==> config.mk <==
export PLATFORM = asap7
export DESIGN_NAME = sum_accum_int
export DESIGN_NICKNAME = d
export VERILOG_FILES = /design/src/rtl/sum_accum_int.sv
export SDC_FILE = /design/constraint.sdc
export NUM_CORES = 1
export LEC_CHECK = 0
export ABC_AREA = 1
export BUFFER_PORTS_ARGS = -buffer_cell BUFx2_ASAP7_75t_R
export CAP_MARGIN = 0
export CORE_UTILIZATION = 47
export CORNER = TC
export DETAILED_ROUTE_END_ITERATION = 10
export PLACE_DENSITY_LB_ADDON = 0.15
export RECOVER_POWER = 100
export SLEW_MARGIN = 15
export SYNTH_ARGS = -nofsm -noshare
export SYNTH_HDL_FRONTEND = slang
export SYNTH_SLANG_ARGS = --single-unit
==> constraint.sdc <==
# times in ps, capacitances in fF
create_clock -name i_clk -period 335 [get_ports i_clk]
set_input_delay 33.5 -clock i_clk [delete_from_list [all_inputs] [get_ports i_clk]]
set_output_delay 33.5 -clock i_clk [all_outputs]
set_load 0.5 [all_outputs]
==> src/rtl/sum_accum_int.sv <==
// sum_accum_int: accumulates num_chunks signed partial sums into one result.
// Ports:
//   i_clk, i_rst_n       clock, asynchronous active-low reset
//   i_clear              synchronous flush of the in-progress accumulation
//   i_valid, i_sum       incoming partial-sum beat
//   o_in_ready           beat may be accepted this cycle (ACC state)
//   o_valid, o_sum       completed result; held while o_valid && !i_ready
//   i_ready              downstream consumes o_sum this cycle
//   o_busy               a partial accumulation or a parked result is pending
module sum_accum_int #(
    parameter int sum_width  = 21,
    parameter int num_chunks = 4,
    parameter int acc_width  = sum_width + $clog2(num_chunks)
) (
    input  logic                        i_clk,
    input  logic                        i_rst_n,
    input  logic                        i_clear,
    input  logic                        i_valid,
    input  logic signed [sum_width-1:0] i_sum,
    output logic                        o_in_ready,
    output logic                        o_valid,
    input  logic                        i_ready,
    output logic signed [acc_width-1:0] o_sum,
    output logic                        o_busy
);

    localparam int unsigned cnt_w = (num_chunks > 1) ? $clog2(num_chunks) : 1;
    localparam logic [cnt_w-1:0] last_cnt = cnt_w'(num_chunks - 1);

    typedef enum logic {
        ST_ACC  = 1'b0,
        ST_WAIT = 1'b1
    } state_t;

    state_t                       state_q, state_d;
    logic signed [acc_width-1:0]  acc_q, acc_d;
    logic        [cnt_w-1:0]      cnt_q, cnt_d;
    logic                         valid_d;
    logic signed [acc_width-1:0]  sum_d;

    logic signed [acc_width-1:0]  sum_ext;
    logic signed [acc_width-1:0]  acc_plus;
    logic                         accept;
    logic                         last_beat;
    logic                         slot_free;

    // Sign-extended operand; widths guarantee the sum never overflows.
    assign sum_ext   = acc_width'(i_sum);
    assign acc_plus  = acc_q + sum_ext;
    assign accept    = i_valid && (state_q == ST_ACC) && !i_clear;
    assign last_beat = (cnt_q == last_cnt);
    assign slot_free = !o_valid || i_ready;

    // Status decoded directly from state flops, independent of i_ready.
    assign o_in_ready = (state_q == ST_ACC);
    assign o_busy     = (cnt_q != '0) || (state_q == ST_WAIT);

    // State and datapath registers.
    always_ff @(posedge i_clk or negedge i_rst_n) begin
        if (!i_rst_n) begin
            state_q <= ST_ACC;
            acc_q   <= '0;
            cnt_q   <= '0;
            o_valid <= 1'b0;
            o_sum   <= '0;
        end else begin
            state_q <= state_d;
            acc_q   <= acc_d;
            cnt_q   <= cnt_d;
            o_valid <= valid_d;
            o_sum   <= sum_d;
        end
    end

    // Next-state and datapath logic.
    always_comb begin
        state_d = state_q;
        acc_d   = acc_q;
        cnt_d   = cnt_q;
        valid_d = o_valid && !i_ready;
        sum_d   = o_sum;

        if (i_clear) begin
            // Flush partial and parked sums; the output handshake still runs.
            state_d = ST_ACC;
            acc_d   = '0;
            cnt_d   = '0;
        end else begin
            unique case (state_q)
                ST_ACC: begin
                    if (accept) begin
                        if (!last_beat) begin
                            acc_d = acc_plus;
                            cnt_d = cnt_q + cnt_w'(1);
                        end else if (slot_free) begin
                            sum_d   = acc_plus;
                            valid_d = 1'b1;
                            acc_d   = '0;
                            cnt_d   = '0;
                        end else begin
                            // Output slot busy: park the finished sum in acc.
                            acc_d   = acc_plus;
                            cnt_d   = '0;
                            state_d = ST_WAIT;
                        end
                    end
                end
                ST_WAIT: begin
                    if (i_ready) begin
                        sum_d   = acc_q;
                        valid_d = 1'b1;
                        acc_d   = '0;
                        state_d = ST_ACC;
                    end
                end
                default: state_d = ST_ACC;
            endcase
        end
    end

endmodule

Word-level counts from Yosys, hierarchy flattened
Cells that the tools add are included.
{"block": "word_totals", "register_bits": 50, "word_cells": 57}
{"block": "classes", "n_mux": 27, "n_eq_ne": 8, "n_reduce_logical": 13, "add_sub_neg": 2, "bitwise_logic": 2}
{"op": "two-way mux 23 bit", "n": 9}
{"op": "one-hot mux 23 bit (2 select lines)", "n": 2}
{"op": "adder 23 x 21 -> 23 bit", "n": 1}
{"op": "two-way mux 1 bit", "n": 10}
{"op": "two-way mux 2 bit", "n": 4}
{"op": "!= test 2 x 1 -> 1 bit, second input constant", "n": 3}
{"op": "AND reduction 5 bit", "n": 1}
{"op": "!= test 2 bit, second input constant", "n": 2}
{"op": "one-hot mux 1 bit (2 select lines)", "n": 2}
{"op": "AND reduction 2 bit", "n": 2}
{"op": "nonzero test 2 bit", "n": 2}
{"op": "logical AND 1 bit", "n": 3}
{"op": "zero test 1 bit", "n": 3}
{"op": "!= test 3 x 2 -> 1 bit, second input constant", "n": 1}
{"op": "!= test 3 bit, second input constant", "n": 1}
{"op": "adder 2 x 1 -> 2 bit, second input constant", "n": 1}
{"op": "equality test 2 bit, second input constant", "n": 1}
{"op": "logical OR 1 bit", "n": 2}
{"op": "NOT 1 bit", "n": 2}

Logic depth before layout (Yosys ltp)
Gate-level depths: netlist of the first run.
{"block": "logic_depth", "ltp_word": 7, "ltp_mapped": 13, "ltp_nobuf": 13}

Worst setup path after synthesis of the first run
No wires, ideal clock.
{"block": "synth_timing", "path_type": "reg2reg", "startpoint": "reg acc_q[0]", "endpoint": "reg o_sum[12]", "stages_incl_launch_ff": 12, "path_buffers": 0, "setup_time_ps": 26.9, "synth_period_minus_slack_ps": 337.8, "arrival_time_ps": 310.9, "slack_ps": -2.8, "required_ps": 308.1, "cell_sequence": "DFFASRHQNx1 -> INVx1 -> NAND2x1 -> INVx1 -> FAx1 -> INVx1 -> NAND2x1 -> AOI21x1 -> OAI21x1 -> XOR2x2 -> AO21x1 -> OAI21x1"}
{"block": "synth_between", "elab_chain_len": 5}
{"element": "start, declared", "line_no": "36", "source": "logic signed [acc_width-1:0] acc_q, acc_d;"}
{"element": "start signal, assigned", "line_no": "62", "source": "acc_q <= '0;"}
{"element": "start signal, assigned", "line_no": "68", "source": "acc_q <= acc_d;"}
{"element": "adder 23 x 21 -> 23 bit", "line_no": "49", "source": "assign acc_plus = acc_q + sum_ext;"}
{"element": "two-way mux 23 bit", "line_no": "95", "source": "end else if (slot_free) begin"}
{"element": "two-way mux 23 bit", "line_no": "92", "source": "if (!last_beat) begin"}
{"element": "two-way mux 23 bit", "line_no": "91", "source": "if (accept) begin"}
{"element": "one-hot mux 23 bit (2 select lines)", "line_no": "89", "source": "unique case (state_q)"}
{"element": "end signal, assigned", "line_no": "71", "source": "o_sum <= sum_d;"}
{"element": "end, declared", "line_no": "23", "source": "output logic signed [acc_width-1:0] o_sum,"}
No other way between the ends. The select of a mux whose other input is x is not followed.
A chain may end at the register's enable or synchronous reset.

Worst setup path in the final report of the first run
Ends and elaborated chain as after synthesis.

==> results.sh, run 1 <==
export IMPL_place_hpwl_um=1120
export IMPL_cpPeakStageDelay_ps=69
export IMPL_vias_per_cell=6.49
export IMPL_drcViolationCount=0
export IMPL_setup_violations_final=0
export IMPL_syn2layout_area_growth_pct=14.8
export IMPL_worstPathMaxFanout=3
export IMPL_row_count=44
export IMPL_relSlewSlack_pct=28.0
export IMPL_synth_fa_ha_area_share_pct=0.495
export IMPL_finalHoldViolations=0
export IMPL_grt_max_degree=51
export IMPL_synth_simple_area_share_pct=20.3
export IMPL_async_flop_share_pct=100
export IMPL_ir_drop_v=0.00331
export IMPL_fin_util_pct=54.9
export IMPL_cts_tree="built"
export IMPL_core_area_um2=142
export IMPL_h_tree_depth=2
export IMPL_timing_clock_skew_ps=4.06
export IMPL_clock_fmax_mhz=3070
export IMPL_num_antenna_cells=0
export IMPL_maxCapViolations=0
export IMPL_arrival_ps=369
export IMPL_syn_avg_cell_area_um2=0.121
export IMPL_via_count=4962
export IMPL_synth_ff_type="DFFASRHQNx1"
export IMPL_gp_congestion=0.556
export IMPL_outcome="completed"
export IMPL_slew_violations=0
export IMPL_fin_setup_tns_ps=0
export IMPL_synth_largest_area_cell="DFFASRHQNx1"
export IMPL_synth_comb_area_leader="compound AO/OA/AOI/OAI gates"
export IMPL_die_w_um=14.0
export IMPL_ys_seq_elements=50
export IMPL_powerDensity_nw_per_um2=13500
export IMPL_leakagePower_uw=0.0554
export IMPL_synth_common_cells="102 x INVx1, 67 x NAND2x1, 55 x AOI21x1"
export IMPL_die_area_um2=196
export IMPL_synthXorXnorAreaFrac_pct=10.4
export IMPL_start_kind="flip-flop"
export IMPL_die_h_um=14.0
export IMPL_path_cells="INVx2 > NAND2x2 > INVx2 > FAx1 > INVx1 > NAND2x1 > AOI21x1 > OAI21x1 > XOR2x2 > AO21x1 > OAI21x1"
export IMPL_yosys_warnings=1
export IMPL_routedLengthm2_um=548
export IMPL_drive_gt1_share_pct=23.8
export IMPL_yosysMostFrequentCell="INVx1"
export IMPL_ioPinCount=52
export IMPL_synthDistinctLibCells=35
export IMPL_cts_root_buf="BUFx4"
export IMPL_overflow=0
export IMPL_hold_class="in -> reg"
export IMPL_drtIter0Drc=54
export IMPL_grt_usage_pct=9.13
export IMPL_cp_slowest_cell="DFFASRHQNx1"
export IMPL_first_pass_iters=4
export IMPL_port_buffers=51
export IMPL_drt_total_wl_um=1420
export IMPL_worstSetupEndpointType="flip-flop"
export IMPL_required_ps=378
export IMPL_grt_pass1_wl_um=2280
export IMPL_ys_top_cells_by_area="DFFASRHQNx1 28%, AOI21x1 9.5%, OAI21x1 9.0%"
export IMPL_start_util_pct=47.8
export IMPL_fin_crit_sh_pct=97.3
export IMPL_wl_per_cell_um=1.86
export IMPL_path_clk_slew_ps=30
export IMPL_rsz0062_at_grt="yes"
export IMPL_synth_compound_area_share_pct=31.6
export IMPL_grt_pass1_vias=4759
export IMPL_cts_made_buffers=5
export IMPL_yosysSeqAreaShare_pct=28.0
export IMPL_netlist_area_um2=67.8
export IMPL_critical_path_class="reg -> reg"
export IMPL_holdWs_ps=4.48
export IMPL_clk_latency_ps=62
export IMPL_nets=702
export IMPL_synth_top_area_share_pct=28.0
export IMPL_numClockSinks=50
export IMPL_wl_m3_um=732
export IMPL_dr_wl_m4_um=94
export IMPL_final_min_clock_period_ps=326
export IMPL_final_antenna_net_count=0
export IMPL_clock_path_buffers=2
export IMPL_worstMarginPinSlew_ps=230
export IMPL_synth_cells=559
logic make-up (layout without fill, tap and decap cells):
logic type      after synthesis  after routing
compound gates              191            191
xor+xnor                     44             44
buf+inv                     121            189
simple gates                150            150
other cells                   1             50
flops                        50             50
fa+ha+maj                     2              2
final cells by class:
cell class,count,area (um2)
repair buffers,75,5.86
fillers,799,64.0
flip-flops and latches,50,19.0
multi-input cells,387,42.7
clock inverters,3,0.248
tie cells,50,2.19
clock buffers,5,0.510
well taps,88,2.57
inverters,106,4.78
layout by cell type (no fill, tap or decap), types with 2 or more instances in the layout:
cell         instances
NOR2x1              52
BUFx2               52
AND3x1               3
BUFx3               22
DFFASRHQNx1         50
OAI21x1             52
AO21x1              48
NAND3x1              6
BUFx4                5
OR3x1                4
XNOR2x2             18
INVx2                3
AO22x1               8
INVx4                3
XOR2x2              25
AOI22x1              4
AO32x1               2
AOI21x1             55
OAI22x1             12
INVx3                3
TIEHIx1             50
NAND2x2              2
NAND2x1             66
AND2x2              14
OA21x2               8
INVx1              100
final timing paths:
check,from,to,slack (ps),cells after the start
setup / recovery,acc_q[0],o_sum[12],9,11
hold / removal,i_ready,state_q,4,3
setup reg to reg,acc_q[0],o_sum[12],9,11
hold reg to reg,o_sum[5],o_sum[5],55,1
max in group asynchronous,i_rst_n,o_sum[20],278,1
min in group asynchronous,i_rst_n,o_sum[3],16,1
what timing repair did:
item                       4_1_cts  5_1_grt
setup endpoints to repair        0       11
hold endpoints to repair         1        0
hold buffers                     1        0
resized for setup                0        2
setup buffers                    0        3
stage by stage:
stage	std cells	total power (uW)	area, um2	setup WS, ps
after floorplan	608	850	69.9	1.26
after detailed placement	752	955	76.6	2.95
final	764	1050	77.8	9.08
after global placement	752	949	76.6	7.74
after CTS	761	1050	77.4	0.728
after global routing	764	1090	77.8	-4.61
sequential cells by signal (all words and copies together), names as in the netlist:
| register | flops |
|---|---|
| acc_q | 23 |
| cnt_q | 2 |
| o_sum | 23 |
| o_valid | 1 |
| state_q | 1 |
layer usage:
layer / vias up / GRT usage (%) / share of wire [%]
M4: 40 / 2.28 / 6.6
M7: - / 0 / 0
M2: 2739 / 20.0 / 39
M6: 0 / 0 / 0
M5: 0 / 2.33 / 3.2
M3: 214 / 19.5 / 52
M1: 1969 / - / -
power by group:
| group | switching, uW | internal, uW | leakage, uW |
|---|---|---|---|
| logic | 405 | 288 | 0.0459 |
| clock network | 63.6 | 31.4 | 0.000878 |
| registers | 42.4 | 217 | 0.00862 |
worst max-delay path: cells and delay by family, from the launching register on:
family | cells | cell delay (ps)
AOI/OAI and AO/OA | 4 | 72
and+or+nand+nor | 2 | 35
DFF | 1 | 69
buffers and inverters | 3 | 57
xor gates and xnor gates | 1 | 36
adders and majority gates | 1 | 37
Note: power is estimated with default switching activity, not from simulation.
==> run 2: changes to the inputs <==
CORE_UTILIZATION = 55   (was 47)
==> run 2 against run 1 <==
  * Sequential share of layout area rose by 0.11 points
  * Die area fell by 13%
  * Largest cell class unchanged
  * Setup slack improved by 1.9 ps
  * Highest routed layer unchanged
  * Flip-flop and latch count did not move
  * Clock power rose by 18%
  * Count of clock-buffer cells in the layout rose by 2
  * Routed wire length fell by 1.9%
  * Register-to-register slack improved by 2 ps
  * Largest power group unchanged
==> results.sh, run 2 (same netlist as run 1, synthesis figures left out) <==
export IMPL_rsz0062_at_grt="no"
export IMPL_path_cells="XOR2x2 > NOR2x1 > NAND2x1 > INVx1 > NAND2x1 > NAND2x1 > XOR2x2 > AO21x1 > OA21x2"
export IMPL_arrival_ps=371
export IMPL_start_util_pct=56.7
export IMPL_core_area_um2=120
export IMPL_drive_gt1_share_pct=23.4
export IMPL_outcome="completed"
export IMPL_cp_slowest_cell="DFFASRHQNx1"
export IMPL_top_regs="acc_q x23, o_sum x23, cnt_q x2"
export IMPL_drtIter0Drc=59
export IMPL_h_tree_depth=2
export IMPL_drcViolationCount=0
export IMPL_maxCapViolations=0
export IMPL_gp_congestion=0.589
export IMPL_powerDensity_nw_per_um2=13700
export IMPL_leakagePower_uw=0.0551
export IMPL_die_w_um=13.1
export IMPL_fin_setup_tns_ps=0
export IMPL_cts_root_buf="BUFx4"
export IMPL_holdWs_ps=5.97
export IMPL_holdPathStages=3
export IMPL_nets=700
export IMPL_hp_start="i_ready"
export IMPL_r2r_end="o_sum[8]"
export IMPL_first_pass_iters=4
export IMPL_via_count=5096
export IMPL_r2r_slack_ps=11
export IMPL_required_ps=382
export IMPL_start_kind="flip-flop"
export IMPL_fin_ws_ps=11.0
export IMPL_die_area_um2=172
export IMPL_clock_fmax_mhz=3090
export IMPL_place_hpwl_um=1100
export IMPL_critical_path_class="reg -> reg"
export IMPL_clk_latency_ps=62
export IMPL_num_antenna_cells=0
export IMPL_vias_per_cell=6.76
export IMPL_dp_cells=744
export IMPL_relSlewSlack_pct=28.6
export IMPL_grt_pass1_vias=4806
export IMPL_fin_crit_sh_pct=96.7
export IMPL_worstSetupEndpointType="flip-flop"
export IMPL_wl_per_cell_um=1.85
export IMPL_row_count=40
export IMPL_final_antenna_net_count=0
export IMPL_hold_class="in -> reg"
export IMPL_min_to="state_q"
export IMPL_layout_commonest_cell="INVx1"
export IMPL_numClockSinks=50
export IMPL_mostFrequentLayoutCells="101 x INVx1, 66 x NAND2x1, 57 x BUFx2, 55 x AOI21x1"
export IMPL_overflow=0
export IMPL_setup_violations_final=0
export IMPL_cp_common_cell="NAND2x1"
export IMPL_r2r_cells=9
export IMPL_worstMarginPinSlew_ps=229
export IMPL_ioPinCount=52
export IMPL_final_min_clock_period_ps=324
export IMPL_clock_path_buffers=2
export IMPL_ir_drop_v=0.00651
export IMPL_syn2layout_area_growth_pct=14.3
export IMPL_finalHoldViolations=0
export IMPL_drt_total_wl_um=1390
export IMPL_cpPeakStageDelay_ps=79
export IMPL_worstPathMaxFanout=5
export IMPL_final_cells=754
export IMPL_grt_pass1_wl_um=2230
export IMPL_path_clk_slew_ps=29
export IMPL_cts_tree="built"
export IMPL_cts_made_buffers=5
export IMPL_timing_clock_skew_ps=5.18
export IMPL_slew_violations=0
export IMPL_die_h_um=13.1
export IMPL_preCtsSetupSlack_ps=3.72
export IMPL_grt_usage_pct=10.3
export IMPL_grt_max_degree=51
export IMPL_r2r_start="acc_q[4]"
export IMPL_port_buffers=51
run 2: changes by cell type in the layout (fill, tap and decap cells not counted), sizes merged:
cell  previous run  this run
INV            109       107
run 2: cell type report:
type,count,area [um2]
Multi-Input combinational cell,387,42.7
Fill cell,709,42.1
Sequential cell,50,19.0
Timing Repair Buffer,73,5.55
Inverter,106,4.77
Tap cell,80,2.33
Tie cell,50,2.19
Clock buffer,7,0.889
Clock inverter,1,0.0875
run 2: critical path: cells and delay by family (launching register included):
kind,cells,cell delay (ps)
xor gates and xnor gates,2,86
and+or+nand+nor,4,90
buffers and inverters,1,13
DFF,1,79
AOI/OAI and AO/OA,2,39
run 2: metrics by stage:
| step | instance area, um2 | total power, uW | utilization (%) |
|---|---|---|---|
| finish | 77.4 | 1060 | 64.8 |
| global placement | 76.3 | 944 | 63.8 |
| floorplan | 69.9 | 850 | - |
| detailed placement | 76.3 | 952 | 63.8 |
| CTS | 77.4 | 1060 | 64.7 |
| global route | 77.4 | 1100 | 64.8 |
run 2: worst max-delay path by stage:
| stage | slack [ps] | end | start |
|---|---|---|---|
| detailed placement | 4 | o_sum[12] | acc_q[0] |
| global placement | 9 | o_sum[12] | acc_q[0] |
| floorplan | 1 | o_sum[12] | acc_q[0] |
| finish | 11 | o_sum[8] | acc_q[4] |
| global route | 2 | acc_q[15] | state_q |
| CTS | 2 | o_sum[8] | acc_q[0] |
run 2: metal layers:
metal	routed length, um	global-route usage (%)	share of wire (%)	up-vias
M5	40	2.40	2.9	0
M6	0	0	0	0
M1	-	-	-	1966
M7	0	0	0	-
M4	111	2.42	8.0	42
M3	736	22.4	53	250
M2	505	23.0	36	2838
run 2: what timing repair did:
| item | 4_1_cts | 5_1_grt |
|---|---|---|
| hold endpoints to repair | 1 | 0 |
| setup buffers | 0 | 1 |
| gates resized for setup | 0 | 2 |
| setup endpoints to repair | 0 | 8 |
| hold buffers | 1 | 0 |
run 2: report_power, final:
group          switching [uW]  internal [uW]  leakage [uW]
combinational             403            286        0.0452
sequential               43.5            217       0.00862
clock                    61.3           51.1       0.00124
total                     508            554        0.0551
==> run 3: changes to the inputs <==
CTS_CLUSTER_SIZE = 12   (was unset)
clock period = 285 ps   (was 335 ps; I/O delays follow)
==> run 3 against run 2 <==
  * The flow now finishes with violations (negative setup slack)
  * Sequential power rose by 16%
  * Non-clock buffer count grew 99
  * Sequential share of layout area decreased by 2.7 points
  * Critical path depth grew 2
  * Clock power up 11%
  * Count of clock-buffer cells in the layout stayed put
  * Core utilization increased by 8.0 points
  * Critical path type unchanged
  * Largest power group unchanged
==> results.sh, run 3 (same netlist as run 1, synthesis figures left out) <==
export IMPL_outcome="finished with violations"
export IMPL_violations="negative setup slack"
export IMPL_place_hpwl_um=1190
export IMPL_cts_tree="built"
export IMPL_nets=799
export IMPL_fin_ws_ps=-31.0
export IMPL_slew_violations=0
export IMPL_top_regs="acc_q x23, o_sum x23, cnt_q x2"
export IMPL_drcViolationCount=0
export IMPL_final_cells=853
export IMPL_mostFrequentLayoutCells="107 x BUFx3, 96 x INVx1, 63 x NAND2x1, 62 x BUFx2, 55 x AOI21x1"
export IMPL_setup_violations_final=35
export IMPL_clk_latency_ps=61
export IMPL_grt_usage_pct=11.4
export IMPL_overflow=0
export IMPL_row_count=40
export IMPL_h_tree_depth=2
export IMPL_die_area_um2=172
export IMPL_p_switching_uw=647
export IMPL_clock_fmax_mhz=3160
export IMPL_p_sw_share_pct=45.4
export IMPL_maxCapViolations=0
export IMPL_layout_commonest_cell="BUFx3"
export IMPL_relSlewSlack_pct=26.3
export IMPL_powerDensity_nw_per_um2=16400
export IMPL_vias_per_cell=6.47
export IMPL_wl_per_cell_um=1.76
export IMPL_holdWs_ps=14.6
export IMPL_cts_root_buf="BUFx4"
export IMPL_drt_total_wl_um=1500
export IMPL_hold_class="in -> reg"
export IMPL_timing_clock_skew_ps=4.18
export IMPL_dp_cells=825
export IMPL_dr_wl_m4_um=131
export IMPL_seqPwrFrac_pct=21.2
export IMPL_die_h_um=13.1
export IMPL_clock_path_buffers=2
export IMPL_required_ps=327
export IMPL_ioPinCount=52
export IMPL_grt_pass1_wl_um=2480
export IMPL_start_util_pct=56.7
export IMPL_routedLengthm2_um=521
export IMPL_via_count=5515
export IMPL_fin_setup_tns_ps=-570
export IMPL_p_int_uw=777
export IMPL_r2r_end="o_sum[12]"
export IMPL_die_w_um=13.1
export IMPL_fin_crit_sh_pct=111
export IMPL_num_antenna_cells=0
export IMPL_worstSetupEndpointType="flip-flop"
export IMPL_clkPwrFrac_pct=8.7
export IMPL_cts_made_buffers=5
export IMPL_first_pass_iters=3
export IMPL_arrival_ps=358
export IMPL_start_kind="flip-flop"
export IMPL_drive_gt1_share_pct=35.6
export IMPL_numClockSinks=50
export IMPL_ir_drop_v=0.00749
export IMPL_drtIter0Drc=40
export IMPL_wl_m3_um=814
export IMPL_r2r_slack_ps=-31
export IMPL_r2r_start="acc_q[0]"
export IMPL_worstPathMaxFanout=3
export IMPL_holdPathStages=5
export IMPL_final_min_clock_period_ps=316
export IMPL_hp_start="i_sum[0]"
export IMPL_top_layer="M5"
export IMPL_r2r_cells=11
export IMPL_num_fill_cells=660
export IMPL_final_antenna_net_count=0
export IMPL_port_buffers=51
export IMPL_finalHoldViolations=0
export IMPL_grt_max_degree=51
export IMPL_syn2layout_area_growth_pct=28.4
export IMPL_leakagePower_uw=0.0704
export IMPL_power_frac_comb_pct=70.1
export IMPL_rsz0062_at_grt="yes"
export IMPL_gp_congestion=0.574
export IMPL_min_to="acc_q[0]"
export IMPL_worstMarginPinSlew_ps=236
export IMPL_critical_path_class="reg -> reg"
export IMPL_path_clk_slew_ps=29
export IMPL_core_area_um2=120
export IMPL_grt_pass1_vias=5366
[run 3: changes by cell type in the layout (fill, tap and decap cells not counted), moves of 5 or more]
cell / previous run / this run
BUFx3: 16 / 107
INVx2: 2 / 8
BUFx2: 57 / 62
INVx1: 101 / 96
NOR2x1: 52 / 47
NOR2x2: 1 / 6
[run 3: how the worst max path moves through the flow]
stage	startpoint	slack [ps]	to
3_3_place_gp	acc_q[0]	-35	o_sum[12]
6_report	acc_q[0]	-31	o_sum[12]
3_5_place_dp	acc_q[0]	-39	o_sum[12]
4_1_cts	acc_q[0]	-31	o_sum[16]
5_1_grt	acc_q[0]	-44	o_sum[8]
2_1_floorplan	acc_q[0]	-38	o_sum[12]
[run 3: critical path: stages, from the launching register on]
cell and delay [ps]:
DFFASRHQNx1 67, INVx2 15, NAND2x2 14, INVx2 10, FAx1 36, INVx1 31, NAND2x1 19, AOI21x1 12
OAI21x1 26, XOR2x2 34, AO21x1 24, OAI21x1 8
[run 3: final cells by class]
cell class                      count  area, um2  area share, %
Multi-Input combinational cell    387       43.4           49.9
Clock buffer                        7      0.787          0.905
Inverter                          106       4.87           5.60
Clock inverter                      1      0.102          0.117
Tie cell                           50       2.19           2.51
Tap cell                           80       2.33           2.68
Sequential cell                    50       19.0           21.8
Timing Repair Buffer              172       14.4           16.5
[run 3: layer usage]
layer | global-route usage (%) | vias to the layer above
M1 | - | 2164
M4 | 2.49 | 39
M7 | 0 | -
M6 | 0 | 0
M3 | 25.5 | 263
M5 | 2.25 | 0
M2 | 24.7 | 3049
[run 3: power by group through the flow]
stage | clock [uW] | sequential [uW] | combinational [uW]
4_1_cts | 125 | 302 | 980
3_5_place_dp | 0 | 307 | 955
3_3_place_gp | 0 | 305 | 942
2_1_floorplan | 0 | 313 | 695
6_report | 124 | 302 | 997
5_1_grt | 132 | 306 | 1040
[run 3: per-stage QoR]
stage | util, % | total power, uW | setup WS, ps | area, um2
after global placement | 70.3 | 1250 | -35.4 | 84.1
after detailed placement | 70.3 | 1260 | -38.8 | 84.1
after CTS | 72.1 | 1410 | -31.3 | 86.2
after floorplan | - | 1010 | -38.2 | 70.6
final | 72.8 | 1420 | -31.0 | 87.0
after global routing | 72.8 | 1480 | -44.3 | 87.0
[run 3: timing repair]
item | in CTS | in global routing
endpoints found under the hold margin | 2 | 0
resized for setup | 6 | 9
hold buffers | 3 | 0
pin swaps | 40 | 37
setup buffers | 11 | 11
gates cloned | 0 | 0
endpoints found under the setup margin | 37 | 41
